File: config.mk
export PLATFORM = asap7
export DESIGN_NAME = scalar_issue_ctrl
export DESIGN_NICKNAME = d
export VERILOG_FILES = /design/src/rtl/scalar_issue_ctrl.sv
export SDC_FILE = /design/constraint.sdc
export NUM_CORES = 1
export LEC_CHECK = 0
export BUFFER_PORTS_ARGS = -buffer_cell BUFx2_ASAP7_75t_R
export CELL_PAD_IN_SITES_DETAIL_PLACEMENT = 2
export CELL_PAD_IN_SITES_GLOBAL_PLACEMENT = 2
export CORE_MARGIN = 0.5
export CORE_UTILIZATION = 32
export CORNER = BC
export CTS_BUF_LIST = BUFx4_ASAP7_75t_R BUFx8_ASAP7_75t_R BUFx16f_ASAP7_75t_R
export DETAILED_ROUTE_END_ITERATION = 7
export PLACE_DENSITY_LB_ADDON = 0.25
export SLEW_MARGIN = 20
export SYNTH_ARGS = -nofsm -noshare
export SYNTH_HDL_FRONTEND = slang
export SYNTH_SLANG_ARGS = --single-unit
File: constraint.sdc
# times in ps, capacitances in fF
create_clock -name clk -period 280 [get_ports clk]
set_clock_uncertainty 5 [all_clocks]
set_input_delay 56 -clock clk [delete_from_list [all_inputs] [get_ports clk]]
set_output_delay 56 -clock clk [all_outputs]
set_load 1 [all_outputs]
File: src/rtl/scalar_issue_ctrl.sv
// Issue/writeback scheduler for the scalar logical, shift and add units.
// Checks S-register reservations and result-bus slots, issues unit go strobes, and times the S writeback.
module scalar_issue_ctrl #(
    parameter int LAT_LOG = 1,
    parameter int LAT_SH  = 2,
    parameter int LAT_DSH = 3,
    parameter int LAT_ADD = 3
) (
    input  logic       clk,
    input  logic       rst_n,
    input  logic       i_issue_vld,
    input  logic [6:0] i_instr,
    input  logic [2:0] i_i,
    input  logic [2:0] i_j,
    input  logic [2:0] i_k,
    output logic       o_issue_ack,
    output logic       o_log_go,
    output logic       o_sh_go,
    output logic       o_add_go,
    output logic       o_wb_vld,
    output logic [1:0] o_wb_sel,
    output logic [2:0] o_wb_addr,
    output logic [7:0] o_s_busy,
    output logic       o_bad_op
);

    localparam logic [1:0] SEL_LOG = 2'd0;
    localparam logic [1:0] SEL_SH  = 2'd1;
    localparam logic [1:0] SEL_ADD = 2'd2;

    // Writeback pipeline; entry 0 drives the writeback outputs.
    logic [2:0] p_v;
    logic [1:0] p_sel  [3];
    logic [2:0] p_addr [3];
    logic [2:0] nxt_v;
    logic [1:0] nxt_sel  [3];
    logic [2:0] nxt_addr [3];

    logic [7:0] s_busy;
    logic [7:0] busy_set;
    logic [7:0] busy_clr;
    logic       bad_op;

    logic       is_log;
    logic       is_log_const;
    logic       is_sh;
    logic       is_dsh;
    logic       is_add;
    logic       is_known;
    logic       chk_i;
    logic       chk_j;
    logic       chk_k;
    logic       src_busy;
    logic       slot_busy;
    logic       accept;
    logic       accept_known;
    logic [1:0] lat;
    logic [1:0] cls_sel;

    // Opcode classification
    always_comb begin
        is_log       = (i_instr >= 7'o042) && (i_instr <= 7'o051);
        is_log_const = (i_instr == 7'o042) || (i_instr == 7'o043);
        is_sh        = (i_instr >= 7'o052) && (i_instr <= 7'o055);
        is_dsh       = (i_instr == 7'o056) || (i_instr == 7'o057);
        is_add       = (i_instr == 7'o060) || (i_instr == 7'o061);
        is_known     = is_log | is_sh | is_dsh | is_add;
    end

    always_comb begin
        lat     = 2'd3;
        cls_sel = SEL_LOG;
        if (is_log) begin
            lat     = 2'(LAT_LOG);
            cls_sel = SEL_LOG;
        end else if (is_sh) begin
            lat     = 2'(LAT_SH);
            cls_sel = SEL_SH;
        end else if (is_dsh) begin
            lat     = 2'(LAT_DSH);
            cls_sel = SEL_SH;
        end else if (is_add) begin
            lat     = 2'(LAT_ADD);
            cls_sel = SEL_ADD;
        end
    end

    // A zero j/k field selects a constant, never a register.
    always_comb begin
        chk_i = 1'b0;
        chk_j = 1'b0;
        chk_k = 1'b0;
        if (is_log && !is_log_const) begin
            chk_j = (i_j != 3'd0);
            chk_k = (i_k != 3'd0);
        end else if (is_sh) begin
            chk_i = 1'b1;
        end else if (is_dsh) begin
            chk_i = 1'b1;
            chk_j = (i_j != 3'd0);
        end else if (is_add) begin
            chk_j = (i_j != 3'd0);
            chk_k = (i_k != 3'd0);
        end
    end

    always_comb begin
        src_busy = (chk_i & s_busy[i_i]) | (chk_j & s_busy[i_j]) | (chk_k & s_busy[i_k]);
        case (lat)
            2'd1:    slot_busy = p_v[1];
            2'd2:    slot_busy = p_v[2];
            default: slot_busy = 1'b0;
        endcase
    end

    always_comb begin
        o_issue_ack  = is_known ? (!src_busy && !s_busy[i_i] && !slot_busy) : 1'b1;
        accept       = i_issue_vld & o_issue_ack;
        accept_known = accept & is_known;
        o_log_go     = accept & is_log;
        o_sh_go      = accept & (is_sh | is_dsh);
        o_add_go     = accept & is_add;
    end

    // Shift toward the output; the new result lands L-1 slots from the front.
    always_comb begin
        nxt_v       = {1'b0, p_v[2], p_v[1]};
        nxt_sel[0]  = p_sel[1];
        nxt_sel[1]  = p_sel[2];
        nxt_sel[2]  = 2'd0;
        nxt_addr[0] = p_addr[1];
        nxt_addr[1] = p_addr[2];
        nxt_addr[2] = 3'd0;
        if (accept_known) begin
            case (lat)
                2'd1: begin
                    nxt_v[0]    = 1'b1;
                    nxt_sel[0]  = cls_sel;
                    nxt_addr[0] = i_i;
                end
                2'd2: begin
                    nxt_v[1]    = 1'b1;
                    nxt_sel[1]  = cls_sel;
                    nxt_addr[1] = i_i;
                end
                default: begin
                    nxt_v[2]    = 1'b1;
                    nxt_sel[2]  = cls_sel;
                    nxt_addr[2] = i_i;
                end
            endcase
        end
    end

    always_comb begin
        busy_clr = p_v[0] ? (8'd1 << p_addr[0]) : 8'd0;
        busy_set = accept_known ? (8'd1 << i_i) : 8'd0;
    end

    always_ff @(posedge clk or negedge rst_n) begin
        if (!rst_n) begin
            p_v    <= 3'd0;
            s_busy <= 8'd0;
            bad_op <= 1'b0;
            for (int n = 0; n < 3; n++) begin
                p_sel[n]  <= 2'd0;
                p_addr[n] <= 3'd0;
            end
        end else begin
            p_v    <= nxt_v;
            s_busy <= (s_busy & ~busy_clr) | busy_set;
            bad_op <= accept & ~is_known;
            for (int n = 0; n < 3; n++) begin
                p_sel[n]  <= nxt_sel[n];
                p_addr[n] <= nxt_addr[n];
            end
        end
    end

    assign o_wb_vld  = p_v[0];
    assign o_wb_sel  = p_sel[0];
    assign o_wb_addr = p_addr[0];
    assign o_s_busy  = s_busy;
    assign o_bad_op  = bad_op;

endmodule

==> Word-level counts from Yosys, hierarchy flattened <==
Cells that the tools add are included.
{ "totals": {"register_bits": 27, "input_bits": 19, "output_inout_bits": 19, "word_cells": 99} }
{ "op_classes": {"magnitude_cmp": 7, "eq_ne": 8, "n_shift": 2, "n_mux": 39, "bitwise_logic": 19, "n_reduce_logical": 15} }
{ "op_table": {"columns": ["op", "n"], "rows": [
  ["$eq A7 B6 Y1 const B", 6],
  ["$mux W1", 19],
  ["$mux W2", 8],
  ["$mux W8", 2],
  ["$shl A1 B3 Y8 const A", 2],
  ["$ge A7 B6 Y1 const B", 2],
  ["$le A7 B6 Y1 const B", 2],
  ["$lt A3 B4 Y1 const B", 3],
  ["$mux W3", 4],
  ["$and A1 B1 Y1", 9],
  ["$bmux W1 S3", 3],
  ["$mux W9", 1],
  ["$and A8 B8 Y8", 1],
  ["$not A8 Y8", 1],
  ["$or A8 B8 Y8", 1],
  ["$mux W6", 1],
  ["$or A1 B1 Y1", 6],
  ["$reduce_bool A3 Y1", 2],
  ["$logic_and A1 B1 Y1", 5],
  ["$logic_not A1 Y1", 4],
  ["$logic_or A1 B1 Y1", 3],
  ["$eq A2 B1 Y1 const B", 1],
  ["$eq A2 B2 Y1 const B", 1],
  ["$pmux W1 S2", 1],
  ["other kinds (2)", 2]
]} }

==> Logic depth before layout (Yosys ltp) <==
Gate-level depths: netlist of the first run.
{ "logic_depth": {"depth_word": 17, "ltp_mapped": 10} }

==> Worst setup path after synthesis of the first run <==
Ideal clock, no wire load.
{ "synth_path": {"kind": "input -> output", "from": "in i_instr[3]", "to": "out o_sh_go", "t_arrival_ps": 237.4, "path_slack_ps": -18.4, "stages": 9, "path_buffers": 2, "path_cell_list": "BUFx6f > OR3x1 > AND5x1 > AO32x1 > OR4x1 > AOI211x1 > BUFx6f > OR2x2 > AND4x1"} }
{ "synth_between": {"elab_chain_len": 15, "elab_cells_between_ends": 49, "classes_between": "order compare: 4; eq/ne: 8; mux: 15; bitwise: 11; reduce/logical: 11"} }
{ "synth_lines": {"columns": ["item", "line", "source"], "rows": [
  ["from (decl)", "12", "input logic [6:0] i_instr,"],
  ["parallel branches: the longest is 12 deep, another holds $ge A7 B6 Y1", null, null],
  ["$mux W1 *", "117", "o_issue_ack = is_known ? (!src_busy && !s_busy[i_i] && !slot_busy) : 1'b1;"],
  ["named net o_issue_ack", "16", "output logic o_issue_ack,"],
  ["$and A1 B1 Y1 *", "118", "accept = i_issue_vld & o_issue_ack;"],
  ["$and A1 B1 Y1 *", "121", "o_sh_go = accept & (is_sh | is_dsh);"],
  ["to (decl)", "18", "output logic o_sh_go,"]
]} }
Mark *: on every way through the listed nets, which the timed path passes.

==> Worst setup path in the final report of the first run <==
{ "layout_path": {"from": "reg s_busy[3], in the netlist o_s_busy[3]", "to": "out o_sh_go"} }
{ "layout_between": {"elab_chain_len": 11, "elab_cells_between_ends": 18, "classes_between": "mux: 7; bitwise: 7; reduce/logical: 4"} }
{ "layout_lines": {"columns": ["item", "line", "source"], "rows": [
  ["from (decl)", "39", "logic [7:0] s_busy;"],
  ["from (signal assigned)", "171", "s_busy <= (s_busy & ~busy_clr) | busy_set;"],
  ["$bmux W1 S3 (on tied branches)", "108, 117", null],
  ["$mux W1 (on tied branches)", "108, 117", null],
  ["$and A1 B1 Y1", "108", "src_busy = (chk_i & s_busy[i_i]) | (chk_j & s_busy[i_j]) | (chk_k & s_busy[i_k]);"],
  ["$or A1 B1 Y1 (2 in series)", "108", null],
  ["$logic_not A1 Y1", "117", null],
  ["$logic_and A1 B1 Y1 * (2 in series)", "117", null],
  ["$mux W1 *", "117", null],
  ["$and A1 B1 Y1 *", "118", null],
  ["$and A1 B1 Y1 *", "121", null]
]} }
Every way passes the cells marked *; elsewhere a longest branch is shown, timed or not. The select of a mux whose other input is x is not followed.

==> results of run 1 <==
==> state kept, by name (all words and copies together), names as in the netlist <==
register / count
o_s_busy: 8
p_addr: 6
p_sel: 4
o_wb_addr: 3
p_v: 3
o_wb_sel: 2
o_bad_op: 1
==> metrics by stage <==
| stage | hold slack, ps | instance area (µm²) | power (µW) | worst slack (ps) |
|---|---|---|---|---|
| detailed placement | 28.8 | 30.0 | 228 | -23.7 |
| floorplan | 28.1 | 24.9 | 188 | -8.17 |
| CTS | 21.2 | 31.3 | 310 | -23.1 |
| finish | 19.0 | 31.5 | 310 | -22.6 |
| global placement | 28.9 | 30.0 | 226 | -19.6 |
| global route | 19.9 | 31.5 | 322 | -30.3 |
==> path summary, 6_finish.rpt <==
| check | to | slack (ps) | cells past startpoint |
|---|---|---|---|
| max | o_sh_go | -23 | 8 |
| min | o_wb_sel[1]$_DFF_PN0_ | 19 | 1 |
| max reg2reg | p_sel[0]$_DFF_PN0_ | 9 | 10 |
| min reg2reg | p_sel[2]$_DFF_PN0_ | 29 | 1 |
| max in group asynchronous | p_v[0]$_DFF_PN0_ | 232 | 1 |
| min in group clk | p_addr[1]$_DFF_PN0_ | 28 | 2 |
==> cells in the final DEF, fill, tap and decap left out <==
master,count
OR2x2,4
BUFx3,36
TIEHIx1,27
NAND3x1,1
BUFx4,3
OR4x1,7
NOR2x1,5
AOI221x1,1
OR3x1,5
BUFx2,29
AND5x1,1
AND2x2,18
OA21x2,7
AO21x1,5
BUFx6f,1
AO221x1,1
NAND2x2,1
AND4x2,2
OA211x2,2
OAI21x1,2
AND4x1,3
DFFASRHQNx1,27
OR3x4,1
XOR2x2,1
AND3x1,11
INVx2,1
INVx4,1
XNOR2x2,2
INVx1,31
AO32x1,10
AOI211x1,1
NAND2x1,15
AOI21x1,3
==> final cells by class <==
class / instances / area (µm²)
fillers: 497 / 39.9
multi-input cells: 109 / 11.0
flip-flops and latches: 27 / 10.2
repair buffers: 66 / 5.41
well taps: 62 / 1.81
inverters: 32 / 1.41
tie cells: 27 / 1.18
clock buffers: 3 / 0.306
clock inverters: 1 / 0.0875
==> report_power, final <==
part | internal, µW | switching, µW
Sequential | 107 | 12.0
Combinational | 62.5 | 54.8
Clock | 28.3 | 45.9
Total | 198 | 113
==> what timing repair did <==
action                                  in CTS  in global routing
pin swaps                                   11                  0
endpoints found under the setup margin       4                  4
endpoints found under the hold margin        0                  0
setup buffers                                8                  2
hold buffers                                 0                  0
gates resized for setup                      8                  0
==> worst max-delay path, delay by kind of cell (launching register included) <==
kind	cells	cell delay, ps
simple gates	4	67
flops	1	57
buf+inv	2	32
compound gates	2	42
==> kinds of logic after synthesis <==
group / share of synthesized area, %
compound gates: 15.5
flops: 43.2
buf+inv: 10.3
other cells: 0.185
simple gates: 28.8
xor+xnor: 2.03
==> layer usage <==
metal | part of all wire [%] | vias up | routed length (µm)
M7 | 0 | - | 0
M6 | 0 | 0 | 0
M5 | 1.9 | 0 | 10
M4 | 5.1 | 15 | 27
M3 | 55 | 93 | 293
M2 | 38 | 1045 | 202
M1 | - | 742 | -
==> flow_summary.toml, run 1 <==
[setup_path]
end_kind = "output port"
crit_path_max_fanout = 4
startpoint = "o_s_busy[3]$_DFF_PN0_"
max_stage_delay_ps = 57
cp_data_arrival_time_ps = 242
reg2reg_from = "o_s_busy[3]$_DFF_PN0_"
cp_slowest_cell = "DFFASRHQNx1"
critPathRequiredTime_ps = 219
worst_path_most_repeated_cell = "BUFx3"
critPathLaunchType = "register"
crit_path_cell_trace = "BUFx3, NAND2x1, OA211x2, OR3x1, AOI211x1, OR2x2, AND4x1, BUFx3"
path_class = "register to output port"

[outcome]
violations = "negative setup slack"
status = "finished, violations left"

[die]
die_w_um = 9.60
io_pins = 38
core_um2 = 71.4
num_rows = 31
dieArea_um2 = 92.2
die_h_um = 9.60
start_util_pct = 33.2

[synth]
yosys.area.top_type = "DFFASRHQNx1"
ys_seq_area_share_pct = 43.2
synthDominantCellAreaShare_pct = 43.2
synth_area_um2 = 23.7
avgSynthCellArea_um2 = 0.132
synth_ff_type = "DFFASRHQNx1"
syn_inst = 180
ys_warn_count = 1
yosys-top-cells-area = "DFFASRHQNx1 43%, AND2x2 6.7%, NAND2x1 5.9%"
synthDistinctLibCells = 29
yosysMostFrequentCell = "INVx1"
synth_commonest_cells = "31 x INVx1, 27 x DFFASRHQNx1, 18 x AND2x2, 16 x NAND2x1, 11 x AND3x1"
synth-seq-cells = 27
synth-async-reset-ratio_pct = 100

[global_route]
gr-usage-all-layers_pct = 7.58
grt_pass1_wl_um = 873
gr-usage-m4_pct = 1.14
grt_use_m3_pct = 17.6
grt_use_m2_pct = 15.7
grt.busiest_layer = "M3"
overflow = 0
grt_pass1_vias = 1917
grt_max_degree = 28

[cts]
clockBufferDepth = 2
clkSlewWorstSetupHoldPaths_ps = 22
cts.sinks = 27
cts_tree = "built"
cts_made_buffers = 3
clock_latency_ps = 41
h-tree-depth = 1
clockRootBuffer = "BUFx4"

[timing]
tns_ps = -75.4
hold_viol_final = 0
rsz0062_at_grt = "yes"
finalMaxSlewViolations = 0
tightest_slew_ps = 86.9
finalSetupViolCount = 4
slew_headroom_pct = 72.8
final.setup.worst_slack_ps = -22.6
max_freq_mhz = 3300
final.period_utilization_pct = 108
fin_crit_ps = 303

[power_and_ir_drop]
power.density_nw_per_um2 = 9860
ir_drop_mv = 2.04
leakage_uw = 0.0163

[place]
dp_hpwl_um = 449
numPortBuffers = 36
gp_congestion = 0.521
placedCellCount = 313

[routing]
vias_per_cell = 5.80
ant_nets = 0
wl_per_cell_um = 1.63
vias = 1895
routed_wl_um = 534
drtIter0Drc = 28
route.detailed.drc = 0
drt_pass1_iterations = 3

[cells_and_area]
fin_cells = 327
fin_util_pct = 44.1
area_delta_synth_final_pct = 32.9
nNetsFinal = 285
drive_gt1_share_pct = 41.1
diodes = 0

[min_path]
hold_path.class = "input pin to async pin"

[job]
drv_cap = 0
No activity file was read; power rests on OpenSTA's default activity.
==> run 2: changes to the inputs <==
Settings changed: ABC_AREA set to 1, CORE_UTILIZATION 32 to 33.
==> run 2 against run 1 <==
Compared with the run above:
- cell count is 22% higher
- synthesized area up 26%
- critical path depth increased by 1
- first-iteration DRC count fell by 18%
- largest cell class unchanged
- utilization hardly changed
- the flow still finishes with violations (negative setup slack)
- synthesized cell count is 27% higher
- critical path type unchanged
- flip-flop and latch count is the same
- wire length is 16% higher
- highest routed layer unchanged
- worst hold slack better by 1.7 ps
- sequential share of layout area is 6.5 points lower
- worst setup slack improved by 13 ps
==> flow_summary.toml, run 2 <==
[outcome]
status = "finished, violations left"
violations = "negative setup slack"

[cts]
clockBufferDepth = 2
cts_tree = "built"
clkSlewWorstSetupHoldPaths_ps = 22
clock_latency_ps = 42
cts.sinks = 27
h-tree-depth = 1
cts_made_buffers = 3
clockRootBuffer = "BUFx4"

[setup_path]
max_stage_delay_ps = 48
startpoint = "o_s_busy[1]$_DFF_PN0_"
critPathLaunchType = "register"
cp_top_family = "simple AND/OR/NAND/NOR gates"
critPathCapture = "o_add_go"
reg2reg_from = "o_s_busy[1]$_DFF_PN0_"
cp_data_arrival_time_ps = 228
path_class = "register to output port"
cp_slowest_cell = "DFFASRHQNx1"
crit_path_max_fanout = 4
r2r_cells = 12
crit_path_cell_trace = "BUFx3, OR3x1, AOI21x1, OAI22x1, NAND2x2, OAI21x1, NAND2x2, NOR2x1, BUFx3"
critPathRequiredTime_ps = 219
regToRegSetupSlack_ps = 37
worst-path-stages = 9
rr_endpoint = "p_addr[5]$_DFF_PN0_"
cp.buffers_inverters = 2
end_kind = "output port"

[timing]
final.period_utilization_pct = 103
fin_crit_ps = 289
max_freq_mhz = 3460
finalMaxSlewViolations = 0
tightest_slew_ps = 88.6
finalSetupViolCount = 4
final.setup.worst_slack_ps = -9.11
rsz0062_at_grt = "yes"
tns_ps = -27.0
hold_viol_final = 0
slew_headroom_pct = 72.3

[place]
dp_hpwl_um = 518
numPortBuffers = 36
gp_congestion = 0.513
pre_cts_ws_ps = -2.09

[global_route]
gr-usage-all-layers_pct = 7.48
grt_pass1_vias = 2229
overflow = 0
grt_max_degree = 28
grt_pass1_wl_um = 1040

[cells_and_area]
seqCellArea_um2 = 10.2
final_common_cell = "BUFx3"
fillers = 600
layout_common_cells = "43 x BUFx3, 34 x NAND2x1, 33 x INVx1, 32 x BUFx2"
diodes = 0
multi_input_area_um2 = 16.7
drive_gt1_share_pct = 34.3
nNetsFinal = 349
largest_register_ff_count = 8
area_delta_synth_final_pct = 32.4

[synth]
yosys.area.top_type = "DFFASRHQNx1"
synthDominantCellAreaShare_pct = 34.4
synth-async-reset-ratio_pct = 100
syn_inst = 229
synth_commonest_cells = "38 x INVx1, 34 x NAND2x1, 27 x DFFASRHQNx1, 25 x NOR2x1, 25 x OAI21x1"
synthDistinctLibCells = 22
ys_seq_area_share_pct = 34.4
synth-seq-cells = 27
ys_warn_count = 1
synth_ff_type = "DFFASRHQNx1"
synth_area_um2 = 29.7
yosysMostFrequentCell = "INVx1"
avgSynthCellArea_um2 = 0.130
yosys-top-cells-area = "DFFASRHQNx1 34%, NAND2x1 10%, OAI21x1 9.8%"

[power_and_ir_drop]
ir_drop_mv = 2.19
switchingPower_uw = 120
clock_power_share_pct = 25.6
leakage_uw = 0.0218
combPwrFrac_pct = 38.8
p_int_uw = 187
power.density_nw_per_um2 = 7800
p_total_uw = 307
switching_share_pct = 39.0
sequentialPowerShare_pct = 35.7

[routing]
m4_length_um = 28
drtIter0Drc = 23
wl_m3_um = 336
wl_per_cell_um = 1.56
route.detailed.drc = 0
drt_pass1_iterations = 3
vias = 2157
ant_nets = 0
vias_per_cell = 5.41
m2_length_um = 240
routed_wl_um = 622

[die]
start_util_pct = 33.3
die_h_um = 10.5
io_pins = 38
core_um2 = 89.3
num_rows = 35
dieArea_um2 = 110
die_w_um = 10.5

[min_path]
hold_path.class = "input pin to async pin"

[job]
drv_cap = 0
run 2: changes by cell type in the layout (fill, tap and decap cells not counted), sizes merged, moves of 7 or more:
cell   change
OAI21     +23
NAND2     +26
OA21       -7
INV       +11
NOR2      +27
NOR3       +7
NAND3     +10
AND3       -9
OR4        -7
AND2      -16
AOI21     +11
BUF       +14
AO32      -10
run 2: logic make-up (layout without fill, tap and decap cells):
family                 after synthesis  in the layout  share of synthesized area (%)
and+or+nand+nor                     97             97                           36.8
DFF                                 27             27                           34.4
buffers and inverters               53            127                           9.22
other                                1             27                          0.147
AOI/OAI and AO/OA                   51             51                           19.4
run 2: repair_timing:
item                       in CTS  in global routing
setup buffers                   7                  4
hold endpoints to repair        0                  0
setup endpoints to repair       4                  4
gates resized for setup         6                  5
pin swaps                       4                  1
hold buffers                    0                  0
run 2: area by class of cell:
class,instances,share of cell area [%]
Tap cell,70,5.19
Inverter,44,5.37
Tie cell,27,3.00
Sequential cell,27,26.0
Timing Repair Buffer,79,17.0
Clock buffer,4,1.04
Multi-Input combinational cell,148,42.4
run 2: worst min path at each step:
stage	slack (ps)	startpoint	endpoint	depth (start not counted)
5_1_grt	23	rst_n	o_s_busy[0]$_DFF_PN0_	1
4_1_cts	23	rst_n	o_s_busy[0]$_DFF_PN0_	1
2_1_floorplan	28	p_sel[1]$_DFF_PN0_	p_sel[3]$_DFF_PN0_	1
3_5_place_dp	31	p_sel[1]$_DFF_PN0_	p_sel[3]$_DFF_PN0_	1
6_report	21	rst_n	o_s_busy[0]$_DFF_PN0_	1
3_3_place_gp	29	p_sel[1]$_DFF_PN0_	p_sel[3]$_DFF_PN0_	1
run 2: per-layer routing:
metal / vias up / track usage [%] / part of all wire, %
M7: - / 0 / 0
M6: 0 / 0 / 0
M5: 0 / 1.79 / 2.7
M4: 26 / 1.80 / 4.5
M3: 65 / 16.5 / 54
M2: 1188 / 16.0 / 39
M1: 878 / - / -
run 2: power by group through the flow:
stage	combinational [µW]	clock (µW)	sequential, µW
floorplan	70.7	0	114
global placement	111	0	114
detailed placement	111	0	114
CTS	118	79.5	110
global route	125	83.5	110
finish	119	78.5	110
run 2: through the flow:
step | instances | instance area (µm²) | util [%] | hold WS, ps
6_report | 399 | 39.4 | 44.1 | 20.6
5_1_grt | 399 | 39.4 | 44.1 | 23.0
4_1_cts | 395 | 38.9 | 43.5 | 22.9
3_5_place_dp | 384 | 37.7 | 42.3 | 31.2
3_3_place_gp | 384 | 37.7 | 42.3 | 29.1
2_1_floorplan | 255 | 30.9 | - | 27.6
==> run 3: changes to the inputs <==
Settings changed: RECOVER_POWER set to 50.
Clock period 280 ps to 260 ps, I/O delays scaled along.
==> run 3 against run 2 <==
Compared with the run above:
- the flow still finishes with violations (negative setup slack)
- critical path depth unchanged
- flip-flop and latch count did not move
- total power increased by 9.0%
- non-clock buffer count up 10
- wire length is 4.0% higher
- clock-buffer cell count fell by 1
- via count up 2.6%
- cell area increased by 2.5%
- worst hold slack got worse by 5.9 ps
- global-route usage increased by 0.30 points
- largest power group unchanged
==> flow_summary.toml, run 3 (synthesis gave the netlist of run 2 again) <==
[outcome]
status = "finished, violations left"
violations = "negative setup slack"

[power_and_ir_drop]
sequentialPowerShare_pct = 35.3
switchingPower_uw = 136
p_int_uw = 198
combPwrFrac_pct = 39.7
clock_power_share_pct = 24.9
switching_share_pct = 40.7
power.density_nw_per_um2 = 8300
p_total_uw = 335
ir_drop_mv = 2.44
leakage_uw = 0.0225

[cts]
clkSlewWorstSetupHoldPaths_ps = 23
h-tree-depth = 1
clock_latency_ps = 42
clockBufferDepth = 2
cts_tree = "built"
clockRootBuffer = "BUFx4"
cts_hold_buf = 0
cts.sinks = 27
cts_made_buffers = 3

[cells_and_area]
layout_common_cells = "54 x BUFx3, 35 x NAND2x1, 34 x INVx1, 32 x BUFx2"
largest_register_ff_count = 8
area_delta_synth_final_pct = 35.8
stdcell_area_um2 = 40.4
nNetsFinal = 359
drive_gt1_share_pct = 36.3
final_common_cell = "BUFx3"
fillers = 611
diodes = 0

[timing]
tightest_slew_ps = 94.0
final.period_utilization_pct = 109
fin_crit_ps = 284
tns_ps = -76.3
finalMaxSlewViolations = 0
max_freq_mhz = 3520
finalSetupViolCount = 4
slew_headroom_pct = 70.6
final.setup.worst_slack_ps = -24.3
rsz0062_at_grt = "yes"
hold_viol_final = 0

[global_route]
gr-usage-m4_pct = 1.58
grt.busiest_layer = "M3"
grt_use_m3_pct = 17.7
grt_pass1_wl_um = 1090
grt_pass1_vias = 2373
overflow = 0
grt_use_m2_pct = 16.8
gr-usage-all-layers_pct = 7.77
grt_max_degree = 28

[routing]
route.detailed.drc = 0
drt_pass1_iterations = 2
ant_nets = 0
vias = 2214
drtIter0Drc = 47
wl_per_cell_um = 1.58
routed_wl_um = 647
vias_per_cell = 5.41

[min_path]
hold_path.class = "input pin to async pin"

[die]
io_pins = 38
die_h_um = 10.5
core_um2 = 89.3
start_util_pct = 33.3
die_w_um = 10.5
dieArea_um2 = 110
num_rows = 35

[job]
drv_cap = 0

[setup_path]
path_class = "register to output port"
critPathRequiredTime_ps = 203
crit_path_cell_trace = "BUFx3, OR3x1, AOI21x1, OAI22x1, NAND2x2, OAI21x1, NAND2x2, NOR2x1, BUFx3"
max_stage_delay_ps = 49
cp_data_arrival_time_ps = 227
cp_slowest_cell = "DFFASRHQNx1"
critPathLaunchType = "register"
crit_path_max_fanout = 4
end_kind = "output port"

[place]
numPortBuffers = 36
dpl_cell_area_um2 = 39.1
gp_congestion = 0.525
dp_hpwl_um = 539
## run 3: cell types whose count changed in the layout (fill, tap and decap cells not counted), moves of 2 or more
| cell | delta |
|---|---|
| BUFx3 | +11 |
| INVx2 | -4 |
| NOR2x1 | -2 |
| NOR2x2 | +2 |
## run 3: layer usage
metal,routed length (µm),part of all wire [%]
M2,251,39
M3,357,55
M4,27,4.2
M5,10,1.5
M6,0,0
M7,0,0
## run 3: power by group through the flow
| stage | combinational [µW] | clock (µW) | sequential, µW |
|---|---|---|---|
| final | 133 | 83.5 | 118 |
| after floorplan | 78.5 | 0 | 122 |
| after detailed placement | 129 | 0 | 122 |
| after global routing | 140 | 88.6 | 119 |
| after global placement | 128 | 0 | 122 |
| after CTS | 135 | 84.6 | 118 |
## run 3: cell type report
cell class                 count  area (µm²)  share of cell area, %
inverter                      44        2.25                   5.56
clock buffer                   3       0.306                  0.759
tap                           70        2.04                   5.06
tie                           27        1.18                   2.93
timing repair buffer          89        7.49                   18.6
multi-input combinational    148        16.8                   41.5
sequential                    27        10.2                   25.4
clock inverter                 1      0.0875                  0.217
## run 3: worst max-delay path: cells and delay by family, from the launching register on
| kind | cells | cell delay [ps] |
|---|---|---|
| buffers and inverters | 2 | 33 |
| AOI/OAI and AO/OA | 3 | 41 |
| DFF | 1 | 49 |
| and+or+nand+nor | 4 | 61 |
## run 3: what timing repair did
item | 4_1_cts | 5_1_grt
endpoints found under the setup margin | 4 | 4
pin swaps | 4 | 1
gates resized for setup | 11 | 0
setup buffers | 7 | 2
## run 3: worst paths after layout
| path | from | end | slack, ps | depth (start not counted) |
|---|---|---|---|---|
| setup reg to reg | o_s_busy[3]$_DFF_PN0_ | o_s_busy[3]$_DFF_PN0_ | 26 | 12 |
| setup / recovery | o_s_busy[1]$_DFF_PN0_ | o_add_go | -24 | 9 |
| hold reg to reg | p_sel[1]$_DFF_PN0_ | p_sel[3]$_DFF_PN0_ | 29 | 1 |
| hold / removal | rst_n | o_s_busy[0]$_DFF_PN0_ | 15 | 1 |
| min in group clk | i_i[2] | o_s_busy[7]$_DFF_PN0_ | 28 | 3 |
| max in group asynchronous | rst_n | p_v[1]$_DFF_PN0_ | 213 | 1 |
## run 3: through the flow
step | std cells | hold WS, ps | worst slack (ps) | utilization, %
2_1_floorplan | 255 | 27.6 | -3.60 | -
3_3_place_gp | 397 | 28.4 | -12.1 | 43.8
3_5_place_dp | 397 | 28.7 | -16.0 | 43.8
4_1_cts | 408 | 16.9 | -25.4 | 45.2
5_1_grt | 409 | 16.6 | -33.1 | 45.2
6_report | 409 | 14.8 | -24.3 | 45.2
